### config.mk
export PLATFORM = asap7
export DESIGN_NAME = id_ex_stage_buf
export DESIGN_NICKNAME = d
export VERILOG_FILES = /design/src/rtl/id_ex_stage_buf.sv
export SDC_FILE = /design/constraint.sdc
export NUM_CORES = 1
export LEC_CHECK = 0
export ABC_AREA = 1
export BUFFER_PORTS_ARGS = -buffer_cell BUFx3_ASAP7_75t_R
export CAP_MARGIN = 20
export CORE_MARGIN = 3
export CORE_UTILIZATION = 45
export CORNER = WC
export DETAILED_ROUTE_END_ITERATION = 7
export PLACE_DENSITY = 0.76
export SETUP_SLACK_MARGIN = 10.0
export SYNTH_ARGS = -nofsm -noshare
export SYNTH_HDL_FRONTEND = slang
export SYNTH_SLANG_ARGS = --single-unit
export TNS_END_PERCENT = 1
### constraint.sdc
# times in ps, capacitances in fF
create_clock -name clk_i -period 1030 [get_ports clk_i]
set_clock_uncertainty 15 [all_clocks]
set_input_delay 206 -clock clk_i [delete_from_list [all_inputs] [get_ports clk_i]]
set_output_delay 206 -clock clk_i [all_outputs]
set_load 1 [all_outputs]
### src/rtl/id_ex_stage_buf.sv
// ID/EX pipeline buffer with valid/ready handshake, 2-entry skid storage, flush and bubble masking.
// Optional stall counter output enabled by defining ID_EX_STALL_CNT_EN.
module id_ex_stage_buf #(
  parameter int                 CTRL_W   = 8,
  parameter int                 DATA_W   = 121,
  parameter logic [CTRL_W-1:0]  CTRL_RST = '0
) (
  input  logic              clk_i,
  input  logic              rst_i,
  input  logic              flush_i,
  input  logic              in_valid_i,
  output logic              in_ready_o,
  input  logic [CTRL_W-1:0] ctrl_i,
  input  logic [DATA_W-1:0] data_i,
  output logic              out_valid_o,
  input  logic              out_ready_i,
  output logic [CTRL_W-1:0] ctrl_o,
  output logic [DATA_W-1:0] data_o,
  output logic [1:0]        occ_o
`ifdef ID_EX_STALL_CNT_EN
  ,
  output logic [15:0]       stall_cnt_o
`endif
);

  logic              main_vld_p0;
  logic [CTRL_W-1:0] main_ctrl_p0;
  logic [DATA_W-1:0] main_data_p0;
  logic              skid_vld_p1;
  logic [CTRL_W-1:0] skid_ctrl_p1;
  logic [DATA_W-1:0] skid_data_p1;
  logic              accept;
  logic              drain;

  assign in_ready_o  = !skid_vld_p1;
  assign accept      = in_valid_i & in_ready_o & !flush_i;
  assign drain       = main_vld_p0 & out_ready_i;
  assign out_valid_o = main_vld_p0;
  assign ctrl_o      = main_vld_p0 ? main_ctrl_p0 : CTRL_RST;
  assign data_o      = main_data_p0;
  assign occ_o       = 2'(main_vld_p0) + 2'(skid_vld_p1);

  // Skid entry is only ever filled behind a full main entry, so it always refills main first.
  always_ff @(posedge clk_i or negedge rst_i) begin
    if (!rst_i) begin
      main_vld_p0  <= 1'b0;
      main_ctrl_p0 <= CTRL_RST;
      main_data_p0 <= '0;
      skid_vld_p1  <= 1'b0;
      skid_ctrl_p1 <= CTRL_RST;
      skid_data_p1 <= '0;
    end else if (flush_i) begin
      main_vld_p0 <= 1'b0;
      skid_vld_p1 <= 1'b0;
    end else if (skid_vld_p1) begin
      if (drain) begin
        main_ctrl_p0 <= skid_ctrl_p1;
        main_data_p0 <= skid_data_p1;
        skid_vld_p1  <= 1'b0;
      end
    end else if (accept) begin
      if (!main_vld_p0 || drain) begin
        main_vld_p0  <= 1'b1;
        main_ctrl_p0 <= ctrl_i;
        main_data_p0 <= data_i;
      end else begin
        skid_vld_p1  <= 1'b1;
        skid_ctrl_p1 <= ctrl_i;
        skid_data_p1 <= data_i;
      end
    end else if (drain) begin
      main_vld_p0 <= 1'b0;
    end
  end

`ifdef ID_EX_STALL_CNT_EN
  // Counts upstream offers refused by a full buffer; sticks at all-ones, survives flush.
  logic [15:0] stall_cnt_p0;

  always_ff @(posedge clk_i or negedge rst_i) begin
    if (!rst_i) begin
      stall_cnt_p0 <= '0;
    end else if (in_valid_i && !in_ready_o && stall_cnt_p0 != 16'hFFFF) begin
      stall_cnt_p0 <= stall_cnt_p0 + 16'd1;
    end
  end

  assign stall_cnt_o = stall_cnt_p0;
`endif

endmodule

### asap7_excerpts/config.mk
# Some lines of asap7/config.mk
# A value set with ?= is a default, which the design's own settings replace.
export DONT_USE_CELLS          = *x1p*_ASAP7* *xp*_ASAP7*
export DONT_USE_CELLS          += SDF* ICG*
export PLACE_DENSITY ?= 0.60
export MIN_ROUTING_LAYER       ?= M2
export MIN_CLK_ROUTING_LAYER   ?= M4
export MAX_ROUTING_LAYER       ?= M7
### asap7_excerpts/tech.lef
# Some lines of asap7/lef/asap7_tech_1x_201209.lef
LAYER M2
  TYPE ROUTING ;
  DIRECTION HORIZONTAL ;
  WIDTH 0.018 ;
  PITCH 0.045 0.036 ;
END M2
LAYER M3
  TYPE ROUTING ;
  DIRECTION VERTICAL ;
  PITCH 0.036 ;
  WIDTH 0.018 ;
END M3
LAYER M4
  TYPE ROUTING ;
  DIRECTION HORIZONTAL ;
  PITCH 0.048 ;
  WIDTH 0.024 ;
END M4
LAYER M5
  TYPE ROUTING ;
  DIRECTION VERTICAL ;
  PITCH 0.048 ;
  WIDTH 0.024 ;
END M5
LAYER M6
  TYPE ROUTING ;
  DIRECTION HORIZONTAL ;
  PITCH 0.064 ;
  WIDTH 0.032 ;
END M6
LAYER M7
  TYPE ROUTING ;
  DIRECTION VERTICAL ;
  PITCH 0.064 ;
  WIDTH 0.032 ;
  TYPE ROUTING ;
  DIRECTION VERTICAL ;
END M7
# Some lines of asap7/lef/asap7sc7p5t_28_R_1x_220121a.lef
SITE asap7sc7p5t
  CLASS CORE ;
  SIZE 0.054 BY 0.270 ;
END asap7sc7p5t
### asap7_excerpts/setRC.tcl
# Some lines of asap7/setRC.tcl
# kohm/um and fF/um, for estimates until the routed wires are extracted.
set_layer_rc -layer M2 -resistance 4.62311E-02 -capacitance 1.84542E-01
set_layer_rc -layer M3 -resistance 3.63251E-02 -capacitance 1.53955E-01
set_layer_rc -layer M4 -resistance 2.03083E-02 -capacitance 1.89434E-01
set_layer_rc -layer M5 -resistance 1.93005E-02 -capacitance 1.71593E-01
set_layer_rc -layer M6 -resistance 1.18619E-02 -capacitance 1.76146E-01
set_layer_rc -layer M7 -resistance 1.25311E-02 -capacitance 1.47030E-01
set_wire_rc -signal -resistance 3.23151E-02 -capacitance 1.73323E-01
set_wire_rc -clock -resistance 5.13971E-02 -capacitance 1.44549E-01
### asap7_excerpts/cells.lib
/* An excerpt, not the whole library; the values are those that the flow read. It holds, for a
   selection of cell families, the type with the most instances after synthesis of the first run.
   Some cells of the worst setup path after layout of the first run are included. Delay tables are
   given for some arcs of that path, cut to the rows and columns near its slews and loads. Where
   several tables fit an arc's edges, the slowest sets its delay; tables that set no delay on this
   path are left out. Units and nominal conditions, the same in each file, are given once.
   Everything else is left out. */
/* asap7/lib/NLDM/asap7sc7p5t_INVBUF_RVT_SS_nldm_220122.lib.gz */
library (asap7sc7p5t_INVBUF_RVT_SS_nldm_211120) {
  delay_model : table_lookup;
  capacitive_load_unit (1,ff);
  leakage_power_unit : "1pW";
  time_unit : "1ps";
  voltage_unit : "1V";
  nom_temperature : 100;
  nom_voltage : 0.63;
  operating_conditions (PVT_0P63V_100C) {
    process : 1;
    temperature : 100;
    voltage : 0.63;
  }
  lu_table_template (delay_template_7x7_x1) {
    variable_1 : input_net_transition;
    variable_2 : total_output_net_capacitance;
  }
  cell (BUFx5_ASAP7_75t_R) {
    area : 0.11664;
    pin (Y) {
      direction : output;
      function : "A";
      timing () {
        related_pin : "A";
        timing_sense : positive_unate;
        timing_type : combinational;
        cell_rise (delay_template_7x7_x1) {
          index_1 ("10, 20, 40, 80, 160, 320");
          index_2 ("23.04, 46.08, 92.16");
          values ( \
            "58.7271, 88.7125, 148.28", \
            "62.3633, 92.3516, 151.897", \
            "69.5564, 99.6593, 159.125", \
            "82.1981, 112.096, 171.504", \
            "99.8449, 129.812, 189.369", \
            "124.484, 154.519, 213.86" \
          );
        }
      }
    }
    pin (A) {
      direction : input;
      capacitance : 0.587514;
      rise_capacitance : 0.58747;
      fall_capacitance : 0.587514;
    }
  }
  cell (INVx1_ASAP7_75t_R) {
    area : 0.04374;
    leakage_power () {
      value : 707.158;
    }
    pin (Y) {
      direction : output;
      function : "!A";
    }
    pin (A) {
      direction : input;
      capacitance : 0.578766;
      rise_capacitance : 0.578766;
      fall_capacitance : 0.578112;
    }
  }
}
/* asap7/lib/NLDM/asap7sc7p5t_OA_RVT_SS_nldm_211120.lib.gz */
library (asap7sc7p5t_OA_RVT_SS_nldm_211120) {
  lu_table_template (delay_template_7x7_x1) {
    variable_1 : input_net_transition;
    variable_2 : total_output_net_capacitance;
  }
  cell (OAI21x1_ASAP7_75t_R) {
    area : 0.11664;
    leakage_power () {
      value : 1909.21;
    }
    pin (Y) {
      direction : output;
      function : "(!A1 * !A2) + (!B)";
      timing () {
        related_pin : "B";
        timing_sense : negative_unate;
        timing_type : combinational;
        when : "(!A1 * A2)";
        cell_rise (delay_template_7x7_x1) {
          index_1 ("20, 40, 80");
          index_2 ("0.72, 1.44, 2.88");
          values ( \
            "13.127, 16.0985, 20.9088", \
            "17.3281, 21.4782, 27.9025", \
            "22.5273, 28.4069, 37.5461" \
          );
        }
      }
    }
    pin (A1) {
      direction : input;
      capacitance : 1.02824;
      rise_capacitance : 1.02824;
      fall_capacitance : 1.01848;
    }
    pin (A2) {
      direction : input;
      capacitance : 0.874367;
      rise_capacitance : 0.874367;
      fall_capacitance : 0.872499;
    }
    pin (B) {
      direction : input;
      capacitance : 1.16756;
      rise_capacitance : 1.16664;
      fall_capacitance : 1.16756;
    }
  }
}
/* asap7/lib/NLDM/asap7sc7p5t_SEQ_RVT_SS_nldm_220123.lib */
library (asap7sc7p5t_SEQ_RVT_SS_nldm_220123) {
  lu_table_template (delay_template_7x7) {
    variable_1 : input_net_transition;
    variable_2 : total_output_net_capacitance;
  }
  cell (DFFASRHQNx1_ASAP7_75t_R) {
    area : 0.37908;
    leakage_power () {
      value : 4004.39;
    }
    pin (QN) {
      direction : output;
      function : "IQN";
      timing () {
        related_pin : "CLK";
        timing_sense : non_unate;
        timing_type : rising_edge;
        cell_rise (delay_template_7x7) {
          index_1 ("20, 40");
          index_2 ("0.72, 1.44");
          values ( \
            "80.9714, 89.1247", \
            "87.9139, 96.0466" \
          );
        }
      }
    }
    pin (CLK) {
      direction : input;
      capacitance : 0.433982;
      rise_capacitance : 0.433982;
      fall_capacitance : 0.433396;
    }
    pin (D) {
      direction : input;
      capacitance : 0.527811;
      rise_capacitance : 0.527811;
      fall_capacitance : 0.521693;
    }
    pin (RESETN) {
      direction : input;
      capacitance : 0.704025;
      rise_capacitance : 0.704025;
      fall_capacitance : 0.701066;
    }
    pin (SETN) {
      direction : input;
      capacitance : 1.02641;
      rise_capacitance : 1.02641;
      fall_capacitance : 1.0259;
    }
    ff (IQN,IQNN) {
      clear : "!SETN";
      clocked_on : "CLK";
      next_state : "!D";
      preset : "!RESETN";
    }
  }
}
/* asap7/lib/NLDM/asap7sc7p5t_SIMPLE_RVT_SS_nldm_211120.lib.gz */
library (asap7sc7p5t_SIMPLE_RVT_SS_nldm_211120) {
  lu_table_template (delay_template_7x7_x1) {
    variable_1 : input_net_transition;
    variable_2 : total_output_net_capacitance;
  }
  cell (NAND2x1_ASAP7_75t_R) {
    area : 0.08748;
    pin (Y) {
      direction : output;
      function : "(!A) + (!B)";
      timing () {
        related_pin : "A";
        timing_sense : negative_unate;
        timing_type : combinational;
        cell_fall (delay_template_7x7_x1) {
          index_1 ("160, 320");
          index_2 ("0.72, 1.44");
          values ( \
            "28.8695, 36.6375", \
            "33.6787, 45.0014" \
          );
        }
      }
      timing () {
        related_pin : "B";
        timing_sense : negative_unate;
        timing_type : combinational;
        cell_rise (delay_template_7x7_x1) {
          index_1 ("40, 80, 160");
          index_2 ("0.72, 1.44");
          values ( \
            "23.1055, 29.3877", \
            "30.7731, 39.3122", \
            "41.2719, 53.0757" \
          );
        }
      }
    }
    pin (A) {
      direction : input;
      capacitance : 0.924899;
      rise_capacitance : 0.924899;
      fall_capacitance : 0.89242;
    }
    pin (B) {
      direction : input;
      capacitance : 0.924444;
      rise_capacitance : 0.924352;
      fall_capacitance : 0.924444;
    }
  }
  cell (NAND3x1_ASAP7_75t_R) {
    area : 0.16038;
    pin (Y) {
      direction : output;
      function : "(!A) + (!B) + (!C)";
      timing () {
        related_pin : "C";
        timing_sense : negative_unate;
        timing_type : combinational;
        cell_fall (delay_template_7x7_x1) {
          index_1 ("40, 80, 160");
          index_2 ("0.72, 1.44, 2.88");
          values ( \
            "19.9081, 23.5321, 30.2428", \
            "24.3822, 28.6824, 36.3986", \
            "29.1355, 34.9994, 44.8591" \
          );
        }
      }
    }
    pin (A) {
      direction : input;
      capacitance : 1.2053;
      rise_capacitance : 1.2042;
      fall_capacitance : 1.2053;
    }
    pin (B) {
      direction : input;
      capacitance : 1.17111;
      rise_capacitance : 1.17111;
      fall_capacitance : 1.12726;
    }
    pin (C) {
      direction : input;
      capacitance : 1.11928;
      rise_capacitance : 1.11928;
      fall_capacitance : 1.06684;
    }
  }
}
The excerpt's cells in the synthesized netlist of the first run.
Cells by type: OAI21x1 (number 518, area 60.420 sq um); INVx1 (number 390, area 17.059 sq um); DFFASRHQNx1 (number 260, area 98.561 sq um); NAND2x1 (number 253, area 22.132 sq um); NAND3x1 (number 129, area 20.689 sq um); other types (14) (number 161, area 15.513 sq um); all cells (number 1711, area 234.374 sq um).

Cell delays on the worst setup path of the routed design of the first run. Loads are pin plus wire capacitance. Wire resistance can move a delay away from a plain table lookup.

Path type: flip-flop to flip-flop. Launch clock arrival: 122.5 ps.

Arcs: DFFASRHQNx1 (timing arc CLK->QN, edge in and out rise->rise, input wire delay 0.0 ps, input slew 23.1 ps, fanout 2, load capacitance 1.31 fF, cell delay 88.7 ps, arrival at the output 211.1 ps); BUFx5 (timing arc A->Y, edge in and out rise->rise, input wire delay 0.0 ps, input slew 39.0 ps, fanout 51, load capacitance 57.00 fF, cell delay 95.5 ps, arrival at the output 306.7 ps); BUFx5 (timing arc A->Y, edge in and out rise->rise, input wire delay 35.0 ps, input slew 216.0 ps, fanout 57, load capacitance 65.72 fF, cell delay 151.0 ps, arrival at the output 492.7 ps); BUFx3 (timing arc A->Y, edge in and out rise->rise, input wire delay 27.3 ps, input slew 230.8 ps, fanout 30, load capacitance 33.54 fF, cell delay 131.8 ps, arrival at the output 651.8 ps); NAND2x1 (timing arc A->Y, edge in and out rise->fall, input wire delay 13.3 ps, input slew 182.7 ps, fanout 1, load capacitance 1.21 fF, cell delay 35.2 ps, arrival at the output 700.2 ps); OAI21x1 (timing arc B->Y, edge in and out fall->rise, input wire delay 0.1 ps, input slew 38.8 ps, fanout 1, load capacitance 1.23 fF, cell delay 19.9 ps, arrival at the output 720.3 ps); NAND3x1 (timing arc C->Y, edge in and out rise->fall, input wire delay 0.1 ps, input slew 55.3 ps, fanout 1, load capacitance 0.97 fF, cell delay 23.0 ps, arrival at the output 743.3 ps); NAND2x1 (timing arc B->Y, edge in and out fall->rise, input wire delay 0.1 ps, input slew 53.3 ps, fanout 1, load capacitance 0.65 fF, cell delay 25.0 ps, arrival at the output 768.4 ps).

Arrival time: 768.4 ps. Data required time: 1097.7 ps. Slack: 329.3 ps.

==> reports/qor.yml, run 1 <==
outcome:
  outcome: "finished, final reports clean"
critical_path:
  timing.rr.start: "skid_vld_p1$_DFF_PN0_"
  r2r_slack_ps: 329
  reg2reg_depth: 7
  cp_top_family: "buffers and inverters"
  reg2reg_to: "data_o[61]$_DFFE_PN0P_"
  cpPeakStageDelay_ps: 151
  crit_type: "register to register"
  crit_path_cell_trace: "BUFx5, BUFx5, BUFx3, NAND2x1, OAI21x1, NAND3x1, NAND2x1"
  worst-path-buf-inv: 3
  crit_start: "skid_vld_p1$_DFF_PN0_"
  critPathArrivalTime_ps: 768
  crit_path_max_fanout: 57
  cpMaxStageDelayCell: "BUFx5"
  critPathRequiredTime_ps: 1098
  startpoint_type: "register"
  endpoint_kind: "register"
floorplan:
  start_util_pct: 45.89
  ios: 267
  rows: 83
  core_area_um2: 510.7
  fp.dieW_um: 28.82
  die_h_um: 28.82
  dieArea_um2: 830.7
timing:
  maxSlewViolCount: 0
  fin_crit_ps: 700.7
  rsz0062_at_grt: "false"
  max_freq_ghz: 1.427
  max_slew_margin_pct: 9.670
  finalCritPeriodShare_pct: 68.03
  fin_ws_ps: 329.3
  finalHoldViolCount: 0
  setup_viol: 0
  finalSetupTns_ps: 0
  worst_slew_pin_slew_ps: 289.1
power:
  pwr_density_cell_mw_per_mm2: 2746
  p_leak_nw: 2286
  vdd_drop_max_mv: 1.623
placed_design:
  portBuffers: 266
  detailedPlace.worstSlack_ps: 327.9
  place.gp.congestion: 0.5553
  dp.cells: 2313
  place.detailed.hpwl_um: 3943
  place_area_um2: 266.1
yosys:
  synth_top_area_cell: "DFFASRHQNx1"
  synthArstFlopShare_pct: 100.0
  ys_warn_count: 1
  synthMostInstantiatedCell: "OAI21x1"
  ys_seq_area_share_pct: 42.05
  synthCells: 1711
  synth.cells.most_frequent: "OAI21x1, INVx1, DFFASRHQNx1"
  synth_ff_type: "DFFASRHQNx1"
  avgSynthCellArea_um2: 0.1370
  synth_area_um2: 234.4
  yosys-top-cells-area: "DFFASRHQNx1, OAI21x1, NAND2x1, NAND3x1, INVx1"
  netlist.area_leader.share_pct: 42.05
  synth_seq_cells: 260
  synthDistinctLibCells: 19
global_route:
  grt_first_pass_wirelength_um: 8349
  grt_pass1_vias: 14708
  track_usage_pct: 7.768
  grt_max_degree: 82
  gr-total-overflow: 0
route:
  drt_iter0_drc: 230
  route.detailed.drc: 0
  wire_per_inst_um: 2.318
  vias: 15765
  drt-total-wl_um: 5427
  ant_nets: 0
  drt-pass1-iter-count: 4
  vias_per_cell: 6.734
finish:
  nNetsFinal: 2300
  post-route-util_pct: 53.41
  drive_gt1_share_pct: 16.14
  stdcell_area_um2: 272.8
  fin_cells: 2341
  area_growth_pct: 16.38
  antenna_cells: 0
clock_tree:
  post_cts_resized: 0
  post-cts-setup-buffers: 0
  clk_pin_slew_ps: 23
  clk_latency_ps: 123
  cts_max_path_buffers: 3
  htree_levels: 1
  numCtsBuffers: 17
  clock-sinks: 260
  clock-root-buffer: "BUFx8"
  cts_tree: "done"
  hold_buffers: 0
worst_hold_path:
  hold_path_class: "input port to async pin"
job:
  cap_violations: 0
[metal layers]
layer  track usage, %  part of all wire [%]  vias to the layer above  routed length [um]
M7                  0                     0                        -                   0
M6                  0                     0                        0                   0
M5              3.447                   7.5                        2                 408
M4              3.396                    13                      225                 686
M3              15.04                    47                      864                2571
M2              16.28                    32                     8756                1761
M1                  -                     -                     5918                   -
[cells by family (layout without fill, tap and decap cells)]
kind of cell | count (synthesis) | after routing | synth area share [%]
simple gates | 404 | 404 | 19.39
other cells | 1 | 260 | 0.01866
compound gates | 522 | 522 | 25.97
buf+inv | 523 | 728 | 12.50
flops | 260 | 260 | 42.05
xor+xnor | 1 | 1 | 0.06843
[power by group]
part / internal (W) / total, W / switching [W]
Sequential: 0.000275 / 0.000304 / 0.0000287
Clock: 0.000102 / 0.000185 / 0.0000827
Combinational: 0.000104 / 0.000260 / 0.000154
[how the worst max path moves through the flow]
| stage | cells past startpoint | slack [ps] | end |
|---|---|---|---|
| floorplan | 4 | 501 | occ_o[0] |
| global placement | 7 | 337 | skid_data_p1[49]$_DFFE_PN0P_ |
| detailed placement | 7 | 328 | skid_data_p1[25]$_DFFE_PN0P_ |
| CTS | 5 | 352 | occ_o[1] |
| global route | 7 | 313 | data_o[56]$_DFFE_PN0P_ |
| finish | 7 | 329 | data_o[61]$_DFFE_PN0P_ |
[cells in the final DEF (no fill, tap or decap), drive strengths merged]
cell type	instances
INV	396
NOR2	10
AO21	1
AOI21	3
OAI21	518
NAND3	129
BUF	332
TIEHI	260
NAND2	264
XOR2	1
OR3	1
DFFASRHQN	260
[through the flow]
step	total power [W]	hold slack, ps
2_1_floorplan	0.0004920	84.09
5_1_grt	0.0007798	62.71
4_1_cts	0.0007559	77.80
3_5_place_dp	0.0005718	81.18
6_report	0.0007491	70.07
3_3_place_gp	0.0005665	81.74
[state kept, by name, indices dropped and copies added (netlist names)]
signal        flops
skid_ctrl_p1      8
skid_data_p1    121
main_ctrl_p0      8
out_valid_o       1
skid_vld_p1       1
data_o          121
[final cells by class]
cell class	instances	area (um^2)
multi-input combinational	927	106.5
sequential	260	98.56
fill	2551	237.9
inverter	394	17.38
tie	260	11.37
clock inverter	2	0.1458
clock buffer	26	6.474
timing repair buffer	306	27.53
tap	166	4.841
Power figures use the tool's default switching activity.
==> run 2, diff against run 1 <==
--- a/config.mk
+++ b/config.mk
@@ -12,7 +12,7 @@
 export CORE_UTILIZATION = 45
 export CORNER = WC
 export DETAILED_ROUTE_END_ITERATION = 7
-export PLACE_DENSITY = 0.76
+export PLACE_DENSITY = 0.78
 export SETUP_SLACK_MARGIN = 10.0
 export SYNTH_ARGS = -nofsm -noshare
 export SYNTH_HDL_FRONTEND = slang
==> constraint.sdc (replaced) <==
# times in ps, capacitances in fF
create_clock -name clk_i -period 620 [get_ports clk_i]
set_clock_uncertainty 15 [all_clocks]
set_input_delay 124 -clock clk_i [delete_from_list [all_inputs] [get_ports clk_i]]
set_output_delay 124 -clock clk_i [all_outputs]
set_load 1 [all_outputs]
==> run 2 against run 1 <==
Net effect:
- cell area grew 0.99%
- first-iteration DRC count grew 29%
- die area is the same
- largest power group unchanged
==> reports/qor.yml, run 2 (synthesis results as in run 1) <==
outcome:
  outcome: "finished, final reports clean"  # unchanged
critical_path:
  crit_path_cell_trace: "BUFx6f, BUFx3, NAND2x1, OAI21x1, NAND3x1, NAND2x1"  # was BUFx5, BUFx5, BUFx3, NAND2x1, OAI21x1, NAND3x1, NAND2x1
  critPathMostFrequentCell: "NAND2x1"
  endpoint_kind: "register"  # unchanged
  cpMaxStageDelayCell: "BUFx3"  # was BUFx5
  critPathRequiredTime_ps: 689  # was 1098 ps
  crit_type: "register to register"  # unchanged
  startpoint_type: "register"  # unchanged
  crit_path_max_fanout: 50  # was 57
  reg2reg_depth: 6  # was 7
  cpPeakStageDelay_ps: 138  # was 151 ps
  cp_top_family: "buffers and inverters"  # unchanged
  path_depth: 6  # was 7
  worst-path-buf-inv: 2  # was 3
  critPathArrivalTime_ps: 645  # was 768 ps
finish:
  nNetsFinal: 2335  # was 2,300
  antenna_cells: 0  # unchanged
  stdcell_area_um2: 275.5  # was 272.8 um^2
  regArea_um2: 98.56  # unchanged
  drive_gt1_share_pct: 17.43  # was 16.14%
  area_growth_pct: 17.54  # was 16.38%
  fill_cells: 2532  # was 2,551
  multi_input_area_um2: 106.5  # unchanged
  final_cell_mix: "OAI21x1, INVx1, BUFx3"  # unchanged
  layout_commonest_cell: "OAI21x1"  # unchanged
power:
  internal_power_w: 0.0007931  # was 0.0004810 W
  p_sw_share_pct: 35.68  # was 35.49%
  clock_power_share_pct: 24.0  # was 24.7%
  p_leak_nw: 2329  # was 2286 nW
  switchingPower_w: 0.0004412  # was 0.0002658 W
  pwr-share-seq_pct: 40.8  # was 40.6%
  pwr_density_cell_mw_per_mm2: 4489  # was 2746 mW/mm^2
  power_frac_comb_pct: 35.2  # was 34.7%
  vdd_drop_max_mv: 2.625  # was 1.623 mV
  finalPower_w: 0.001237  # was 0.0007491 W
placed_design:
  detailedPlace.worstSlack_ps: 91.93  # was 327.9 ps
  place.detailed.hpwl_um: 4177  # was 3943 um
  portBuffers: 266  # unchanged
  place_area_um2: 269.1  # was 266.1 um^2
  place.gp.congestion: 0.5467  # was 0.5553
floorplan:
  rows: 83  # unchanged
  fp.dieW_um: 28.82  # unchanged
  start_util_pct: 45.89  # unchanged
  dieArea_um2: 830.7  # unchanged
  ios: 267  # unchanged
  core_area_um2: 510.7  # unchanged
  die_h_um: 28.82  # unchanged
global_route:
  grt_first_pass_wirelength_um: 8393  # was 8349 um
  gr-total-overflow: 0  # unchanged
  grt_pass1_vias: 14704  # was 14,708
  track_usage_pct: 7.851  # was 7.768%
  grt_max_degree: 74  # was 82
timing:
  maxSlewViolCount: 0  # unchanged
  finalSetupTns_ps: 0  # unchanged
  max_slew_margin_pct: 6.864  # was 9.670%
  finalCritPeriodShare_pct: 92.84  # was 68.03%
  fin_ws_ps: 44.42  # was 329.3 ps
  rsz0062_at_grt: "false"  # unchanged
  holdWs_ps: 6.966  # was 70.07 ps
  finalHoldViolCount: 0  # unchanged
  max_freq_ghz: 1.737  # was 1.427 GHz
  worst_slew_pin_slew_ps: 298.0  # was 289.1 ps
  setup_viol: 0  # unchanged
  fin_crit_ps: 575.6  # was 700.7 ps
route:
  vias: 15927  # was 15,765
  drt-pass1-iter-count: 4  # unchanged
  drt_iter0_drc: 296  # was 230
  vias_per_cell: 6.706  # was 6.734
  route.detailed.drc: 0  # unchanged
  ant_nets: 0  # unchanged
  drt-total-wl_um: 5500  # was 5427 um
  wire_per_inst_um: 2.316  # was 2.318 um
clock_tree:
  clock-root-buffer: "BUFx8"  # unchanged
  clk_latency_ps: 121  # was 123 ps
  post_cts_resized: 0  # unchanged
  clock-sinks: 260  # unchanged
  cts_max_path_buffers: 3  # unchanged
  clk_pin_slew_ps: 22  # was 23 ps
  numCtsBuffers: 17  # unchanged
  cts_tree: "done"  # unchanged
  htree_levels: 1  # unchanged
worst_hold_path:
  hold_path_depth: 2
  hold_path_class: "input port to register"  # was input port to async pin
job:
  cap_violations: 0  # unchanged
run 2: per-stage QoR:
stage | instances | utilization (%)
2_1_floorplan | 1970 | -
3_3_place_gp | 2348 | 52.70
3_5_place_dp | 2348 | 52.70
4_1_cts | 2375 | 53.94
5_1_grt | 2375 | 53.94
6_report | 2375 | 53.94
run 2: path summary, 6_finish.rpt:
path	startpoint	endpoint	slack, ps
max	skid_vld_p1$_DFF_PN0_	data_o[65]$_DFFE_PN0P_	44
min	flush_i	skid_vld_p1$_DFF_PN0_	7
max reg2reg	skid_vld_p1$_DFF_PN0_	data_o[65]$_DFFE_PN0P_	44
min reg2reg	data_o[39]$_DFFE_PN0P_	data_o[39]$_DFFE_PN0P_	81
max in group asynchronous	rst_i	data_o[69]$_DFFE_PN0P_	399
min in group asynchronous	rst_i	data_o[33]$_DFFE_PN0P_	23
run 2: area by class of cell:
| type | count | share of cell area (%) |
|---|---|---|
| Clock buffer | 24 | 2.212 |
| Inverter | 394 | 6.309 |
| Tie cell | 260 | 4.128 |
| Sequential cell | 260 | 35.78 |
| Tap cell | 166 | 1.757 |
| Timing Repair Buffer | 341 | 11.08 |
| Multi-Input combinational cell | 927 | 38.65 |
| Clock inverter | 3 | 0.08468 |
run 2: worst reg2reg max path, stage delays in order, from the launching register on:
cell         delay, ps
DFFASRHQNx1        129
BUFx6f              88
BUFx3              171
NAND2x1             64
OAI21x1             22
NAND3x1             24
NAND2x1             25
run 2: what timing repair did:
item / in CTS / in global routing
hold buffers: 1 / 0
setup endpoints to repair: 1 / 0
setup buffers: 0 / 0
hold endpoints to repair: 24 / 0
run 2: per-layer routing:
layer	vias to the layer above	routed length (um)	track usage [%]
M7	-	0	0
M6	0	0	0
M5	2	404	3.276
M4	199	666	3.174
M3	898	2617	15.54
M2	8841	1812	16.47
M1	5987	-	-
run 2: power groups by stage:
| stage | combinational [W] | clock [W] | sequential (W) |
|---|---|---|---|
| floorplan | 0.000311 | 0 | 0.000506 |
| global placement | 0.000434 | 0 | 0.000509 |
| detailed placement | 0.000441 | 0 | 0.000511 |
| CTS | 0.000442 | 0.000301 | 0.000505 |
| global route | 0.000465 | 0.000313 | 0.000510 |
| finish | 0.000435 | 0.000297 | 0.000505 |
==> run 3, diff against run 2 <==
--- a/config.mk
+++ b/config.mk
@@ -12,7 +12,7 @@
 export CORE_UTILIZATION = 45
 export CORNER = WC
 export DETAILED_ROUTE_END_ITERATION = 7
-export PLACE_DENSITY = 0.78
+export PLACE_DENSITY = 0.76
 export SETUP_SLACK_MARGIN = 10.0
 export SYNTH_ARGS = -nofsm -noshare
 export SYNTH_HDL_FRONTEND = slang
==> constraint.sdc (replaced) <==
# times in ps, capacitances in fF
create_clock -name clk_i -period 660 [get_ports clk_i]
set_clock_uncertainty 15 [all_clocks]
set_input_delay 132 -clock clk_i [delete_from_list [all_inputs] [get_ports clk_i]]
set_output_delay 132 -clock clk_i [all_outputs]
set_load 1 [all_outputs]
==> run 3 against run 2 <==
Net effect:
- sequential cell count is the same
- sequential power down 6.1%
- via count decreased by 0.13%
- power shrank 6.5%
- critical path depth shrank 3
- non-clock buffer count fell by 13
- combinational power shrank 6.2%
- sequential share of layout area grew 0.12 points
- clock power down 7.7%
- register-to-register slack better by 52 ps
- hold slack better by 8.5 ps
==> reports/qor.yml, run 3 (synthesis results as in run 1) <==
critical_path:
  crit_type: "register to output pin"  # was register to register
  timing.rr.start: "skid_vld_p1$_DFF_PN0_"  # unchanged
  endpoint_kind: "output pin"  # was register
  reg2reg_to: "data_o[41]$_DFFE_PN0P_"  # was data_o[65]$_DFFE_PN0P_
  crit_path_max_fanout: 70  # was 50
  reg2reg_depth: 6  # unchanged
  r2r_slack_ps: 96  # was 44 ps
  critPathArrivalTime_ps: 445  # was 645 ps
  startpoint_type: "register"  # unchanged
  critPathRequiredTime_ps: 513  # was 689 ps
worst_hold_path:
  hp-start: "flush_i"  # unchanged
  hold_path_class: "input port to register"  # unchanged
  hold_path_depth: 2  # unchanged
  holdPathEnd: "skid_vld_p1$_DFF_PN0_"  # unchanged
clock_tree:
  clk_pin_slew_ps: 22  # about the same
  clock-sinks: 260  # unchanged
  cts_tree: "done"  # unchanged
  post-cts-setup-buffers: 0  # unchanged
  hold_buffers: 0  # was 1
  clock-root-buffer: "BUFx8"  # unchanged
  cts_max_path_buffers: 3  # unchanged
  clk_latency_ps: 122  # was 121 ps
  htree_levels: 1  # unchanged
  numCtsBuffers: 17  # unchanged
  post_cts_resized: 0  # unchanged
power:
  vdd_drop_max_mv: 2.418  # was 2.625 mV
  internal_power_w: 0.0007364  # was 0.0007931 W
  switchingPower_w: 0.0004173  # was 0.0004412 W
  pwr_density_cell_mw_per_mm2: 4210  # was 4489 mW/mm^2
  clock_power_share_pct: 23.7  # was 24.0%
  pwr-share-seq_pct: 41.0  # was 40.8%
  power_frac_comb_pct: 35.3  # was 35.2%
  p_sw_share_pct: 36.10  # was 35.68%
  p_leak_nw: 2321  # was 2329 nW
route:
  drt-total-wl_um: 5521  # was 5500 um
  wire_per_inst_um: 2.336  # was 2.316 um
  vias_per_cell: 6.731  # was 6.706
  drt-pass1-iter-count: 4  # unchanged
  ant_nets: 0  # unchanged
  route.detailed.drc: 0  # unchanged
  drt_iter0_drc: 282  # was 296
  vias: 15906  # was 15,927
timing:
  finalHoldViolCount: 0  # unchanged
  fin_ws_ps: 68.35  # was 44.42 ps
  holdWs_ps: 15.42  # was 6.966 ps
  finalCritPeriodShare_pct: 89.64
  max_freq_ghz: 1.690
  max_slew_margin_pct: 15.37  # was 6.864%
  setup_viol: 0  # unchanged
  finalSetupTns_ps: 0  # unchanged
  worst_slew_pin_slew_ps: 270.8  # was 298.0 ps
  maxSlewViolCount: 0  # unchanged
  fin_crit_ps: 591.7
  rsz0062_at_grt: "false"  # unchanged
placed_design:
  place.gp.congestion: 0.5498  # was 0.5467
  place.detailed.hpwl_um: 4120  # was 4177 um
  portBuffers: 266  # unchanged
  place_area_um2: 268.4  # was 269.1 um^2
  detailedPlace.worstSlack_ps: 119.9  # was 91.93 ps
global_route:
  grt_pass1_vias: 14594  # was 14,704
  grt_first_pass_wirelength_um: 8444  # was 8393 um
  track_usage_pct: 7.889  # was 7.851%
  gr-total-overflow: 0  # unchanged
  grt_max_degree: 76  # was 74
finish:
  layout_commonest_cell: "OAI21x1"  # unchanged
  area_growth_pct: 17.14  # was 17.54%
  nNetsFinal: 2322  # was 2,335
  fill_cells: 2520  # was 2,532
  drive_gt1_share_pct: 16.98  # was 17.43%
  final_cell_mix: "OAI21x1, INVx1, BUFx3"  # unchanged
  antenna_cells: 0  # unchanged
  stdcell_area_um2: 274.5  # was 275.5 um^2
outcome:
  outcome: "finished, final reports clean"  # unchanged
floorplan:
  rows: 83  # unchanged
  fp.dieW_um: 28.82  # unchanged
  start_util_pct: 45.89  # unchanged
  dieArea_um2: 830.7  # unchanged
  die_h_um: 28.82  # unchanged
  core_area_um2: 510.7  # unchanged
  ios: 267  # unchanged
job:
  cap_violations: 0  # unchanged
==> run 3: metrics by stage <==
step | utilization [%] | instances | power (W)
2_1_floorplan | - | 1970 | 0.0007668
3_3_place_gp | 52.55 | 2334 | 0.0008858
3_5_place_dp | 52.55 | 2334 | 0.0008940
4_1_cts | 53.75 | 2362 | 0.001166
5_1_grt | 53.76 | 2363 | 0.001204
6_report | 53.76 | 2363 | 0.001156
==> run 3: layout make-up <==
type / instances / area [um^2] / share of cell area [%]
Clock inverter: 3 / 0.2770 / 0.1009
Multi-Input combinational cell: 927 / 106.5 / 38.78
Sequential cell: 260 / 98.56 / 35.90
Tie cell: 260 / 11.37 / 4.142
Inverter: 394 / 17.38 / 6.330
Clock buffer: 25 / 5.832 / 2.124
Timing Repair Buffer: 328 / 29.82 / 10.86
Tap cell: 166 / 4.841 / 1.763
==> run 3: critical path, cell delays in order (launching register included) <==
cell         delay, ps
DFFASRHQNx1        109
BUFx6f              97
XOR2x2              85
BUFx3               29
==> run 3: how the worst max path moves through the flow <==
stage | startpoint | to | slack (ps)
after floorplan | skid_vld_p1$_DFF_PN0_ | occ_o[0] | 205
after global placement | out_ready_i | data_o[83]$_DFFE_PN0P_ | 123
after detailed placement | out_valid_o$_DFFE_PN0P_ | data_o[79]$_DFFE_PN0P_ | 120
after CTS | skid_vld_p1$_DFF_PN0_ | occ_o[0] | 51
after global routing | skid_vld_p1$_DFF_PN0_ | occ_o[0] | 46
final | skid_vld_p1$_DFF_PN0_ | occ_o[0] | 68
==> run 3: power by group through the flow <==
| stage | sequential, W | clock (W) | combinational [W] |
|---|---|---|---|
| CTS | 0.000475 | 0.000277 | 0.000415 |
| global route | 0.000479 | 0.000288 | 0.000436 |
| global placement | 0.000479 | 0 | 0.000407 |
| finish | 0.000474 | 0.000274 | 0.000408 |
| floorplan | 0.000475 | 0 | 0.000292 |
| detailed placement | 0.000481 | 0 | 0.000413 |
==> run 3: metal layers <==
metal  track usage [%]  wire (um)  up-vias
M7                   0          0        -
M6                   0          0        0
M5               3.328        386        2
M4               2.874        624      221
M3               15.57       2629      879
M2               16.86       1880     8842
M1                   -          -     5962
